File: src/rtl/axis_fork_dispatch.sv
// axis_fork_dispatch: steers one AXI4-Stream input to M_COUNT outputs.
// Per packet, either broadcasts every beat to all enabled outputs or
// dispatches the whole packet round-robin to one enabled output.
// Ports:
//   clk, rst              clock, asynchronous active-high reset
//   fork_enable           1=broadcast, 0=dispatch (sampled at packet start)
//   port_mask             enabled outputs (sampled at packet start)
//   s_axis_*              input stream (tready is combinational)
//   m_axis_*              output streams, port i at [i*DATA_WIDTH +: DATA_WIDTH]
//   in_packet             high between first accepted beat and accepted tlast
//   cur_port              dispatch target of the current/last packet
//   drop_pkt              one-cycle pulse after an empty-mask packet ends
module axis_fork_dispatch #(
  parameter int unsigned M_COUNT    = 4,
  parameter int unsigned DATA_WIDTH = 64,
  localparam int unsigned SEL_WIDTH = (M_COUNT > 1) ? $clog2(M_COUNT) : 1
) (
  input  logic                          clk,
  input  logic                          rst,
  input  logic                          fork_enable,
  input  logic [M_COUNT-1:0]            port_mask,
  output logic                          s_axis_tready,
  input  logic [DATA_WIDTH-1:0]         s_axis_tdata,
  input  logic                          s_axis_tlast,
  input  logic                          s_axis_tvalid,
  input  logic [M_COUNT-1:0]            m_axis_tready,
  output logic [M_COUNT*DATA_WIDTH-1:0] m_axis_tdata,
  output logic [M_COUNT-1:0]            m_axis_tlast,
  output logic [M_COUNT-1:0]            m_axis_tvalid,
  output logic                          in_packet,
  output logic [SEL_WIDTH-1:0]          cur_port,
  output logic                          drop_pkt
);

  logic [M_COUNT-1:0]    pend_q, pend_d;
  logic [DATA_WIDTH-1:0] data_q, data_d;
  logic                  last_q, last_d;
  logic                  in_pkt_q, in_pkt_d;
  logic                  mode_q, mode_d;
  logic [M_COUNT-1:0]    mask_q, mask_d;
  logic [SEL_WIDTH-1:0]  rr_q, rr_d;
  logic [SEL_WIDTH-1:0]  cur_q, cur_d;
  logic                  drop_q, drop_d;

  logic                  accept;
  logic                  start;
  logic                  eff_mode;
  logic [M_COUNT-1:0]    eff_mask;
  logic [SEL_WIDTH-1:0]  eff_port;
  logic [SEL_WIDTH-1:0]  target;
  logic                  found;
  logic [SEL_WIDTH:0]    idx;
  logic [M_COUNT-1:0]    pend_new;

  // Input may advance only once every output still owing the held beat takes it.
  assign s_axis_tready = ((pend_q & ~m_axis_tready) == '0);
  assign accept        = s_axis_tvalid & s_axis_tready;
  assign start         = accept & ~in_pkt_q;

  // At packet start the live mode/mask apply; afterwards the sampled copies.
  assign eff_mode = start ? fork_enable : mode_q;
  assign eff_mask = start ? port_mask : mask_q;

  // First enabled port strictly after the rr pointer, wrapping to 0.
  always_comb begin
    target = rr_q;
    found  = 1'b0;
    idx    = '0;
    for (int k = 1; k <= int'(M_COUNT); k++) begin
      idx = {1'b0, rr_q} + (SEL_WIDTH+1)'(k);
      if (idx >= (SEL_WIDTH+1)'(M_COUNT)) idx = idx - (SEL_WIDTH+1)'(M_COUNT);
      if (!found && eff_mask[idx[SEL_WIDTH-1:0]]) begin
        found  = 1'b1;
        target = idx[SEL_WIDTH-1:0];
      end
    end
  end

  assign eff_port = (start && !fork_enable && found) ? target : cur_q;

  // Next-state logic for the holding register, pend vector and packet state.
  always_comb begin
    pend_d   = pend_q & ~m_axis_tready;
    data_d   = data_q;
    last_d   = last_q;
    in_pkt_d = in_pkt_q;
    mode_d   = mode_q;
    mask_d   = mask_q;
    rr_d     = rr_q;
    cur_d    = cur_q;
    drop_d   = 1'b0;
    pend_new = '0;

    if (eff_mode) pend_new = eff_mask;
    else if (eff_mask != '0) pend_new[eff_port] = 1'b1;

    if (start) begin
      mode_d = fork_enable;
      mask_d = port_mask;
      if (!fork_enable && found) begin
        rr_d  = target;
        cur_d = target;
      end
    end

    if (accept) begin
      data_d   = s_axis_tdata;
      last_d   = s_axis_tlast;
      pend_d   = pend_new;
      in_pkt_d = ~s_axis_tlast;
      drop_d   = s_axis_tlast & (eff_mask == '0);
    end
  end

  always_ff @(posedge clk or posedge rst) begin
    if (rst) begin
      pend_q   <= '0;
      data_q   <= '0;
      last_q   <= 1'b0;
      in_pkt_q <= 1'b0;
      mode_q   <= 1'b0;
      mask_q   <= '0;
      rr_q     <= SEL_WIDTH'(M_COUNT - 1);
      cur_q    <= '0;
      drop_q   <= 1'b0;
    end else begin
      pend_q   <= pend_d;
      data_q   <= data_d;
      last_q   <= last_d;
      in_pkt_q <= in_pkt_d;
      mode_q   <= mode_d;
      mask_q   <= mask_d;
      rr_q     <= rr_d;
      cur_q    <= cur_d;
      drop_q   <= drop_d;
    end
  end

  assign m_axis_tvalid = pend_q;
  assign m_axis_tdata  = {M_COUNT{data_q}};
  assign m_axis_tlast  = {M_COUNT{last_q}};
  assign in_packet     = in_pkt_q;
  assign cur_port      = cur_q;
  assign drop_pkt      = drop_q;

endmodule

File: config.mk
export PLATFORM = ihp-sg13g2
export DESIGN_NAME = axis_fork_dispatch
export DESIGN_NICKNAME = d
export VERILOG_FILES = /design/src/rtl/axis_fork_dispatch.sv
export SDC_FILE = /design/constraint.sdc
export NUM_CORES = 1
export LEC_CHECK = 0
export ABC_AREA = 1
export BUFFER_PORTS_ARGS = -buffer_cell sg13g2_buf_2
export CAP_MARGIN = 20
export CORE_ASPECT_RATIO = 0.75
export CORE_UTILIZATION = 47
export DETAILED_ROUTE_END_ITERATION = 8
export PLACE_DENSITY = 0.91
export SETUP_SLACK_MARGIN = 0.5
export SLEW_MARGIN = 20
export SYNTH_ARGS = -nofsm -noshare
export SYNTH_HDL_FRONTEND = slang
export SYNTH_SLANG_ARGS = --single-unit
File: constraint.sdc
create_clock -name clk -period 6.15 [get_ports clk]
set_input_delay 1.23 -clock clk [delete_from_list [all_inputs] [get_ports clk]]
set_output_delay 1.23 -clock clk [all_outputs]
set_load 0.05 [all_outputs]
==> results of run 1 <==
[metrics by stage]
stage | hold slack [ns] | instance area [µm²] | worst slack [ns] | util (%)
floorplan | 0.3048 | 7751 | 3.307 | -
global placement | 0.2983 | 9551 | 3.131 | 58.93
detailed placement | 0.3057 | 9551 | 2.988 | 58.93
CTS | 0.3131 | 10300 | 3.177 | 63.56
global route | 0.3322 | 10300 | 2.996 | 63.56
finish | 0.3075 | 10300 | 3.181 | 63.56
[registers in the layout, indices dropped and copies added (netlist names)]
name and cells:
cur_port 2, data_q 64, drop_pkt 1, in_packet 1, last_q 1, m_axis_tvalid 4, mask_q 4, mode_q 1
rr_q 2
[power by group through the flow]
stage               clock network [mW]  logic, mW  registers, mW
global placement                     0       2.62           1.22
detailed placement                   0       2.65           1.24
global route                     0.578       2.73           1.27
floorplan                            0       1.75           1.55
finish                           0.552       2.64           1.24
CTS                              0.560       2.65           1.24
[routing by layer]
metal,vias to the layer above,routed length [µm]
Metal5,-,0
Metal4,0,354
Metal3,50,10080
Metal2,1612,10700
Metal1,1787,-
[worst paths after layout]
check	startpoint	endpoint	slack (ns)	cells after the start
min reg2reg	m_axis_tvalid[2]$_DFF_PP0_	m_axis_tvalid[2]$_DFF_PP0_	0.31	2
min in group asynchronous	rst	data_q[23]$_DFFE_PP0P_	1.29	2
max	m_axis_tready[1]	s_axis_tready	3.18	6
max in group asynchronous	rst	data_q[36]$_DFFE_PP0P_	3.97	6
max reg2reg	m_axis_tvalid[2]$_DFF_PP0_	m_axis_tvalid[3]$_DFF_PP0_	4.04	16
min	m_axis_tvalid[2]$_DFF_PP0_	m_axis_tvalid[2]$_DFF_PP0_	0.31	2
[area by class of cell]
| class | instances | share of cell area [%] |
|---|---|---|
| multi-input combinational | 179 | 21.54 |
| sequential | 80 | 38.05 |
| inverter | 21 | 1.127 |
| clock buffer | 17 | 7.275 |
| timing repair buffer | 368 | 32.01 |
[cells in the final DEF, fill, tap and decap left out, drive strengths merged, types with 5 or more instances in the layout]
master | synthesis | layout
buf | 205 | 385
dfrbpq | 80 | 80
mux2 | 64 | 64
nand2 | 58 | 58
inv | 21 | 21
nand3 | 18 | 18
nor2 | 12 | 12
a21oi | 7 | 7
nand4 | 5 | 5
[worst max-delay path, stage by stage]
cell	delay, ns
buf_2	0.05
inv_1	0.03
nand2_2	0.04
nand2_2	0.05
nor2_2	0.14
buf_2	0.20
[kinds of logic after synthesis]
group,Yosys count,synth area share (%)
xor gates and xnor gates,3,0.5618
buffers and inverters,226,20.81
DFF,80,50.56
and+or+nand+nor,101,11.59
AOI/OAI and AO/OA,11,1.498
muxes,64,14.98
==> impl_results.md, run 1 <==
* Area leader, netlist: dfrbpq_1
* Synth cell types at 22
* Port bufs at 345
* Sw Ratio at 51.90%
* Grt ovf at 0
* Global-route usage over all layers at 10.10%
* Most area-consuming cells after synthesis: dfrbpq_1 51%, buf_1 19%, mux2_1 15%
* Sequential share of power at approximately 28%
* Flops & latches, synth at 80
* Final Total Pwr at around 4.4 mW
* Max cap viols at 0
* Combinational fraction of design power at between 50% and 60%
* Post-CTS setup buffer count at 0
* Avg Synthesized Cell Area at 15.98 µm²
* Critical Path RT at 4.92 ns
* Placed cells at about 650
* Pre-antenna DRT Iters at 4
* Overall die area at approximately 27,000 µm²
* Net Switching at 2.304 mW
* Worst setup EP type: output port
* Max_slew headroom at 85.16%
* Worst-path fanout max at 8
* Routed vias/inst at between 5 and 6
* Die X at around 180 µm
* Inserted Diodes at 0
* Filler instances at 752
* Crit path kind: input pin to output port
* Number of global-route vias before repair at 3,654
* Taps Inserted at 0
* DRC viols at 0
* Clock power share at 12.4%
* Final cell count without fillers at 665
* Share of cells above drive strength 1 at between 50% and 60%
* Post-synth top area share at 50.56%
* Area added between synthesis and finish at 32.89%
* Ys flop type: dfrbpq_1
* Synth Instances at 485
* Max Fclk at around 340 MHz
* GR Util Metal3 at 16.53%
* Internal power at approximately 2.1 mW
* LEAKAGE at 470.1 nW
* Metal4 Track Usage GR at 0%
* VDD IR max at around 0.0029 V
* Yosys warnings at 1
* Commonest cells in the netlist: 203 x buf_1, 80 x dfrbpq_1, 64 x mux2_1
* Clock Skew at 0.005721 ns
* Reg clk slew, reported paths at around 0.03 ns
* Fin. max-slew vios at 0
* Antenna violations before repair at 0
* CTS buffer count at 17
* PwrDens at 430.9 nW/µm²
* Clock buffer depth at 2
* First-pass GRT wire length at 29,990 µm
* Core Area at ~16,000 µm²
* Via count at 3,449
* Clk sink count at 80
* Critical path arrival at between 1.5 and 2 ns
* Nets at 744
* Sequential Area at just under 4000 µm²
* Status: complete, but fails checks
* Clk root buf: buf_8
* GR peak layer: Metal2
* Final period utilization at 48.27%
* Count of final setup violators at 0
* Min-Delay Path Class: register to register
* Fin crit period at 2.969 ns
* Most frequent cell after synthesis: buf_1
* Netlist Area Pre-Place at 7751 µm²
* DP HPWL at 17,900 µm
* FP Rows at 29
* Post-synthesis sequential area ratio at 50.56%
* Worst setup SP type: input pin
* RSZ-0062 raised after global routing: false
* Post_cts resized at 0
* Setup TNS Final at 0 ns
* # IOs at about 350
* Syn nets at 562
* Pin count of the biggest net entering global routing at 17
* GP Congestion at 0.6314
* WL final at 21,140 µm
* Routed wire per std cell at 31.79 µm
* Hold buffers post-CTS at 0
* Multi-input gate area at about 2200 µm²
* Initial core utilization at 47.83%
* ANT nets after route at 0
* Max-fanout violation count at 1
* Failing checks: max-fanout violations
* H-Tree Depth at 4
* Clock latency on the worst-skew pair at 0.29 ns
* Die height at 146.2 µm
* Fin. Hold Viols at 0
* Drt first-iter violations at 183
* Grt Metal2 use at between 20% and 30%
* CTS tree: done
* Slew of the pin with the lowest slew margin at 0.3722 ns
Note: power is estimated with default switching activity, not from simulation.
==> inputs of run 2 (changes only) <==
--- a/config.mk
+++ b/config.mk
@@ -9,9 +9,9 @@
 export BUFFER_PORTS_ARGS = -buffer_cell sg13g2_buf_2
 export CAP_MARGIN = 20
 export CORE_ASPECT_RATIO = 0.75
-export CORE_UTILIZATION = 47
+export CORE_UTILIZATION = 43
 export DETAILED_ROUTE_END_ITERATION = 8
-export PLACE_DENSITY = 0.91
+export PLACE_DENSITY = 0.84
 export SETUP_SLACK_MARGIN = 0.5
 export SLEW_MARGIN = 20
 export SYNTH_ARGS = -nofsm -noshare
==> constraint.sdc (replaced) <==
create_clock -name clk -period 2.86 [get_ports clk]
set_input_delay 0.572 -clock clk [delete_from_list [all_inputs] [get_ports clk]]
set_output_delay 0.572 -clock clk [all_outputs]
set_load 0.05 [all_outputs]
==> run 2 against run 1 <==
  * The run still ends with max-fanout violations unresolved
  * Power grew 110%
  * Sequential power grew 110%
  * Final area grew 0.30%
  * Die area grew 7.3%
  * First-iteration DRC count grew 16%
  * Clock power grew 110%
  * Critical path type is now input pin to register
  * Largest cell class unchanged
  * Largest power group unchanged
==> impl_results.md, run 2 (synthesis gave the netlist of run 1 again) <==
* Status: complete, but fails checks
* Failing checks: max-fanout violations
* Die X at 190.0 µm (+3.7%)
* Internal power at 4.598 mW (+120%)
* Worst setup SP type: input pin
* RSZ-0062 raised after global routing: false
* Share of cells above drive strength 1 at 59.67% (+0.72 points)
* Nets at 746 (+0.27%)
* Grt ovf at 0 (unchanged)
* # IOs at 346 (unchanged)
* Slew of the pin with the lowest slew margin at 0.3513 ns (-0.02083 ns)
* Inserted Diodes at 0 (unchanged)
* Clk root buf: buf_8
* Max Fclk at between 400 and 500 MHz
* Taps Inserted at 0 (unchanged)
* Filler instances at 882 (+17%)
* Clock latency on the worst-skew pair at 0.29 ns (about the same)
* Placed cell area at 9560 µm² (about the same)
* WL final at 20,610 µm (-2.5%)
* LEAKAGE at 547.6 nW (+16%)
* Reg clk slew, reported paths at 0.03 ns (about the same)
* Final cell count without fillers at 667 (+0.30%)
* Sw Ratio at 51.72% (-0.18 points)
* CTS tree: done
* Pin count of the biggest net entering global routing at 17 (unchanged)
* Clock Skew at 0.005344 ns (-0.0003768 ns)
* Fin. max-slew vios at 0 (unchanged)
* Fin crit period at 2.092 ns
* HP Start: m_axis_tvalid[3]$_DFF_PP0_
* Fin. Hold Viols at 0 (unchanged)
* Post_cts resized at 0 (unchanged)
* Commonest non-fill, non-tap cell in the layout: buf_2
* Largest register by flop count: data_q
* Routed wire per std cell at 30.90 µm (-2.8%)
* Die height at 151.3 µm (+3.5%)
* Net Switching at 4.927 mW (+110%)
* Worst setup EP type: register
* Number of global-route vias before repair at 3,568 (-2.4%)
* Overall die area at 28,750 µm² (+7.3%)
* PwrDens at 922.0 nW/µm² (+110%)
* FP Rows at 30 (+3.4%)
* Most frequent cells in the layout: 350 x buf_2, 80 x dfrbpq_1, 64 x mux2_1
* Sequential share of power at 27.9% (about the same)
* Drt first-iter violations at 212 (+16%)
* Max_slew headroom at 85.99% (+0.83 points)
* Combinational fraction of design power at 59.8% (+0.3 points)
* Min-Delay Path Class: register to register
* Final period utilization at between 70% and 80%
* Max reg flops at 64 (unchanged)
* Clk sink count at 80 (unchanged)
* Critical Path RT at 3.04 ns (-1.88 ns)
* Count of final setup violators at 0 (unchanged)
* Worst-path fanout max at 8 (unchanged)
* Via count at 3,434 (-0.43%)
* Placed cells at 648 (unchanged)
* Antenna violations before repair at 0 (unchanged)
* Max-fanout violation count at 1 (unchanged)
* VDD IR max at 0.01060 V (+260%)
* Final Hold Slack at 0.3027 ns (-0.004820 ns)
* Origin of the critical flop-to-flop path: m_axis_tvalid[2]$_DFF_PP0_
* Routed vias/inst at 5.148 (-0.73%)
* Crit path kind: input pin to register
* DP HPWL at 17,370 µm (-3.0%)
* Initial core utilization at 44.22% (-3.6 points)
* Critical path arrival at 2.27 ns (+0.53 ns)
* Clock buffer depth at 2 (unchanged)
* Max cap viols at 0 (unchanged)
* H-Tree Depth at 4 (unchanged)
* Global-route usage over all layers at 9.170% (-0.93 points)
* DRC viols at 0 (unchanged)
* CTS buffer count at 17 (unchanged)
* Core Area at 17,530 µm² (+8.2%)
* Area added between synthesis and finish at 33.29%
* WL Metal3 at 9853 µm (-2.3%)
* Port bufs at 345 (unchanged)
* Setup TNS Final at 0 ns (unchanged)
* Post-route cell area at 10,330 µm² (+0.30%)
* ANT nets after route at 0 (unchanged)
* Pre-antenna DRT Iters at 4 (unchanged)
* GP Congestion at 0.6347 (+0.52%)
* First-pass GRT wire length at 28,970 µm (-3.4%)
* Metal2 WL at 10,340 µm (-3.4%)
* Critical Path Start: m_axis_tready[2]
* Clock power share at 12.3% (about the same)
* Routed length on Metal4 at 418 µm (+18%)
## run 2: cell count changes in the layout (fill, tap and decap cells not counted)
cell / previous run / this run
buf_2: 345 / 350
buf_4: 0 / 1
buf_1: 23 / 19
## run 2: per-layer routing
layer | share of wire (%) | up-vias | global-route usage, %
Metal5 | 0 | - | 0
Metal4 | 2.0 | 0 | 0
Metal3 | 48 | 70 | 15.57
Metal2 | 50 | 1577 | 21.68
Metal1 | - | 1787 | -
## run 2: worst paths after layout
| kind | slack (ns) | to | cells after the start |
|---|---|---|---|
| min | 0.30 | m_axis_tvalid[3]$_DFF_PP0_ | 2 |
| max in group asynchronous | 1.60 | data_q[24]$_DFFE_PP0P_ | 5 |
| max | 0.77 | m_axis_tvalid[0]$_DFF_PP0_ | 20 |
| min in group asynchronous | 0.65 | data_q[2]$_DFFE_PP0P_ | 2 |
| max reg2reg | 0.93 | m_axis_tvalid[0]$_DFF_PP0_ | 18 |
| min reg2reg | 0.30 | m_axis_tvalid[3]$_DFF_PP0_ | 2 |
## run 2: worst max-delay path: stages
cell,delay (ns)
buf_2,0.06
inv_2,0.03
nand2_2,0.04
nand2_2,0.05
nor2_2,0.14
nand3_1,0.12
buf_4,0.12
nand2_2,0.04
nand3_1,0.10
nand2_1,0.09
nand2b_1,0.10
nand2_1,0.10
a21oi_2,0.10
a21oi_2,0.18
nand2_2,0.08
nand2_1,0.06
nand3_1,0.12
nand2_1,0.07
nand2_1,0.06
nand2_1,0.03
## run 2: stage by stage
| stage | worst slack (ns) | power, mW | utilization (%) |
|---|---|---|---|
| 6_report | 0.7679 | 9.525 | 58.94 |
| 4_1_cts | 0.6481 | 9.563 | 58.82 |
| 3_5_place_dp | 0.3378 | 8.362 | 54.54 |
| 2_1_floorplan | 0.6752 | 7.093 | - |
| 3_3_place_gp | 0.5371 | 8.278 | 54.54 |
| 5_1_grt | 0.6201 | 9.858 | 58.94 |
## run 2: area by class of cell
cell class	count	area (µm²)	share of cell area (%)
multi-input combinational	179	2219	21.48
sequential	80	3919	37.93
inverter	21	116.1	1.124
timing repair buffer	370	3328	32.21
clock buffer	17	749.3	7.253
## run 2: power by group through the flow
stage	registers, mW	logic, mW	clock network, mW
6_report	2.66	5.70	1.17
2_1_floorplan	3.34	3.76	0
3_3_place_gp	2.63	5.65	0
5_1_grt	2.72	5.89	1.24
4_1_cts	2.66	5.71	1.19
3_5_place_dp	2.67	5.70	0
## run 2: repair_timing
| item | in CTS | in global routing |
|---|---|---|
| hold buffers | 0 | 0 |
| hold endpoints to repair | 0 | 0 |
| endpoints found under the setup margin | 0 | 4 |
| setup buffers | 0 | 2 |
==> inputs of run 3 (changes only) <==
==> constraint.sdc (replaced) <==
create_clock -name clk -period 2 [get_ports clk]
set_input_delay 0.4 -clock clk [delete_from_list [all_inputs] [get_ports clk]]
set_output_delay 0.4 -clock clk [all_outputs]
set_load 0.05 [all_outputs]
==> run 3 against run 2 <==
  * The flow still finishes with violations (max-fanout violations)
  * Non-clock buffer count increased by 44
  * Core utilization increased by 2.6 points
  * Cell count increased by 6.6%
  * Register-to-register slack got worse by 0.78 ns
  * Worst setup slack got worse by 0.62 ns
  * Sequential share of layout area decreased by 1.5 points
  * Hold slack improved by 0.0011 ns
  * Sequential power increased by 43%
  * Global-route usage increased by 0.33 points
  * Largest power group unchanged
==> impl_results.md, run 3 (synthesis gave the netlist of run 1 again) <==
* Most frequent cells in the layout: 351 x buf_2, 76 x dfrbpq_1, 64 x mux2_1
* Clock buffer depth at 2 (unchanged)
* First-pass GRT wire length at 30,450 µm (+5.1%)
* LEAKAGE at 523.7 nW (-4.4%)
* Max incr delay on CP at 0.18 ns (about the same)
* Max-fanout violation count at 1 (unchanged)
* Setup Slack @ Placement at -0.07136 ns (-0.4092 ns)
* Inserted Diodes at 0 (unchanged)
* Port bufs at 345 (unchanged)
* Via count at 3,626 (+5.6%)
* Failing checks: max-fanout violations
* Clock latency on the worst-skew pair at 0.29 ns (about the same)
* Core Area at 17,530 µm² (unchanged)
* Worst setup EP type: register
* Commonest non-fill, non-tap cell in the layout: buf_2
* Final period utilization at 92.69%
* Fin. max-slew vios at 0 (unchanged)
* Critical Path RT at 2.17 ns (-0.87 ns)
* Hold Path Cell Cnt at 2 (unchanged)
* HP Start: s_axis_tdata[57]
* Count of final setup violators at 0 (unchanged)
* Fin. Hold Viols at 0 (unchanged)
* GP Congestion at 0.6235 (-1.8%)
* Worst setup SP type: input pin
* Grt ovf at 0 (unchanged)
* Clk root buf: buf_8
* Overall die area at 28,750 µm² (unchanged)
* Final setup margin at 0.1462 ns (-0.6218 ns)
* Pin count of the biggest net entering global routing at 17 (unchanged)
* Routed length on Metal4 at 444 µm (+6.2%)
* FF-to-FF path depth at 19 (+1)
* Max Fclk at 539.4 MHz
* H-Tree Depth at 4 (unchanged)
* Largest register by flop count: data_q
* CTS tree: done
* Register-to-register setup slack at 0.15 ns (-0.78 ns)
* Antenna violations before repair at 0 (unchanged)
* Hold EP: data_q[57]$_DFFE_PP0P_
* Critical path arrival at 2.02 ns (-0.25 ns)
* Final core utilization at 61.50% (+2.6 points)
* Origin of the critical flop-to-flop path: m_axis_tvalid[2]$_DFF_PP0_
* FP Rows at 30 (unchanged)
* WL Metal3 at 10,450 µm (+6.1%)
* Share of cells above drive strength 1 at 59.07% (-0.60 points)
* Slew of the pin with the lowest slew margin at 0.2479 ns (-0.1034 ns)
* DP HPWL at 18,080 µm (+4.1%)
* Area added between synthesis and finish at 39.07%
* Max cap viols at 0 (unchanged)
* Routed vias/inst at 5.100 (-0.94%)
* Post-route cell area at 10,780 µm² (+4.3%)
* Metal2 WL at 10,860 µm (+5.0%)
* Nets at 790 (+5.9%)
* Max reg flops at 64 (unchanged)
* RSZ-0062 raised after global routing: true
* Status: complete, but fails checks
* Routed wire per std cell at 30.59 µm (-1.0%)
* Pre-antenna DRT Iters at 4 (unchanged)
* DRC viols at 0 (unchanged)
* Die height at 151.3 µm (unchanged)
* Drt first-iter violations at 190 (-10%)
* Setup TNS Final at 0 ns (unchanged)
* Initial core utilization at 44.22% (unchanged)
* Filler instances at 867 (-1.7%)
* FF-to-FF End: m_axis_tvalid[1]$_DFF_PP0_
* Global-route usage over all layers at 9.501% (+0.33 points)
* WL final at 21,750 µm (+5.5%)
* Reg clk slew, reported paths at 0.03 ns (about the same)
* CTS buffer count at 17 (unchanged)
* Top layer in use: Metal4
* PwrDens at 1297 nW/µm² (+41%)
* Worst-path fanout max at 5 (-3)
* Crit-path cells: buf_8, inv_2, nand2_2, nand2_2, nor2_2, nand3_1, buf_2, nand2b_2, nand2_2, nand2_2, nand3_1, a21oi_2, buf_1, nand2_2, nand2_2, nand2_1, nand2_2, nand3_1, nand2_1, nand2_1, nand2_1
* Fin crit period at 1.854 ns
* Clk sink count at 80 (unchanged)
* ANT nets after route at 0 (unchanged)
* Top cell by count, worst path: nand2_2
* VDD IR max at 0.01505 V (+42%)
* Placed cell area at 9771 µm² (+2.2%)
* Crit path max-delay cell type: nand3_1
* Taps Inserted at 0 (unchanged)
* Clock Skew at 0.007772 ns (+0.002428 ns)
* Die X at 190.0 µm (unchanged)
* Min-Delay Path Class: input pin to register
* Crit path kind: input pin to register
* Number of global-route vias before repair at 3,711 (+4.0%)
* # IOs at 346 (unchanged)
* Max_slew headroom at 90.11% (+4.1 points)
## run 3: cell count changes in the layout (fill, tap and decap cells not counted), sizes merged
cell / previous run / this run
buf: 387 / 431
## run 3: worst max-delay path by stage
stage,from,endpoint,slack (ns),cells after the start
6_report,m_axis_tready[1],m_axis_tvalid[1]$_DFF_PP0_,0.15,21
5_1_grt,m_axis_tvalid[2]$_DFF_PP0_,m_axis_tvalid[2]$_DFF_PP0_,0.01,19
4_1_cts,m_axis_tvalid[2]$_DFF_PP0_,m_axis_tvalid[1]$_DFF_PP0_,0.27,18
3_5_place_dp,m_axis_tready[0],m_axis_tvalid[1]$_DFF_PP0_,-0.07,21
3_3_place_gp,m_axis_tready[0],m_axis_tvalid[0]$_DFF_PP0_,0.03,21
2_1_floorplan,m_axis_tready[0],m_axis_tvalid[0]$_DFF_PP0_,-0.002,19
## run 3: per-layer routing
| layer | vias up | global-route usage, % |
|---|---|---|
| Metal5 | - | 0 |
| Metal4 | 0 | 0.06132 |
| Metal3 | 74 | 16.02 |
| Metal2 | 1676 | 22.55 |
| Metal1 | 1876 | - |
## run 3: what timing repair did
item | in CTS | in global routing
resized for setup | 6 | 8
setup buffers | 16 | 11
setup endpoints to repair | 8 | 9
endpoints found under the hold margin | 0 | 0
pin swaps | 17 | 6
hold buffers | 0 | 0
## run 3: where the power goes
group | total (mW) | internal, mW | switching, mW
Combinational | 8.46 | 2.35 | 6.11
Clock | 1.70 | 1.19 | 0.509
Sequential | 3.81 | 3.24 | 0.577
Total | 14.0 | 6.78 | 7.20
## run 3: layout make-up
cell class	instances	area [µm²]	share of cell area, %
multi-input combinational	179	2255	20.92
sequential	80	3926	36.42
inverter	21	134.3	1.246
clock buffer	17	749.3	6.952
timing repair buffer	414	3714	34.46
## run 3: stage by stage
step	std cells	total power, mW	hold WS [ns]
floorplan	485	10.16	0.3048
global placement	667	11.98	0.2994
detailed placement	667	12.11	0.3107
CTS	700	13.91	0.2874
global route	711	14.48	0.2679
finish	711	13.98	0.3039
## run 3: critical path, delay by kind of cell
kind                   cells  cell delay (ns)
buffers and inverters      4             0.32
AOI/OAI and AO/OA          1             0.18
and+or+nand+nor           16             1.12
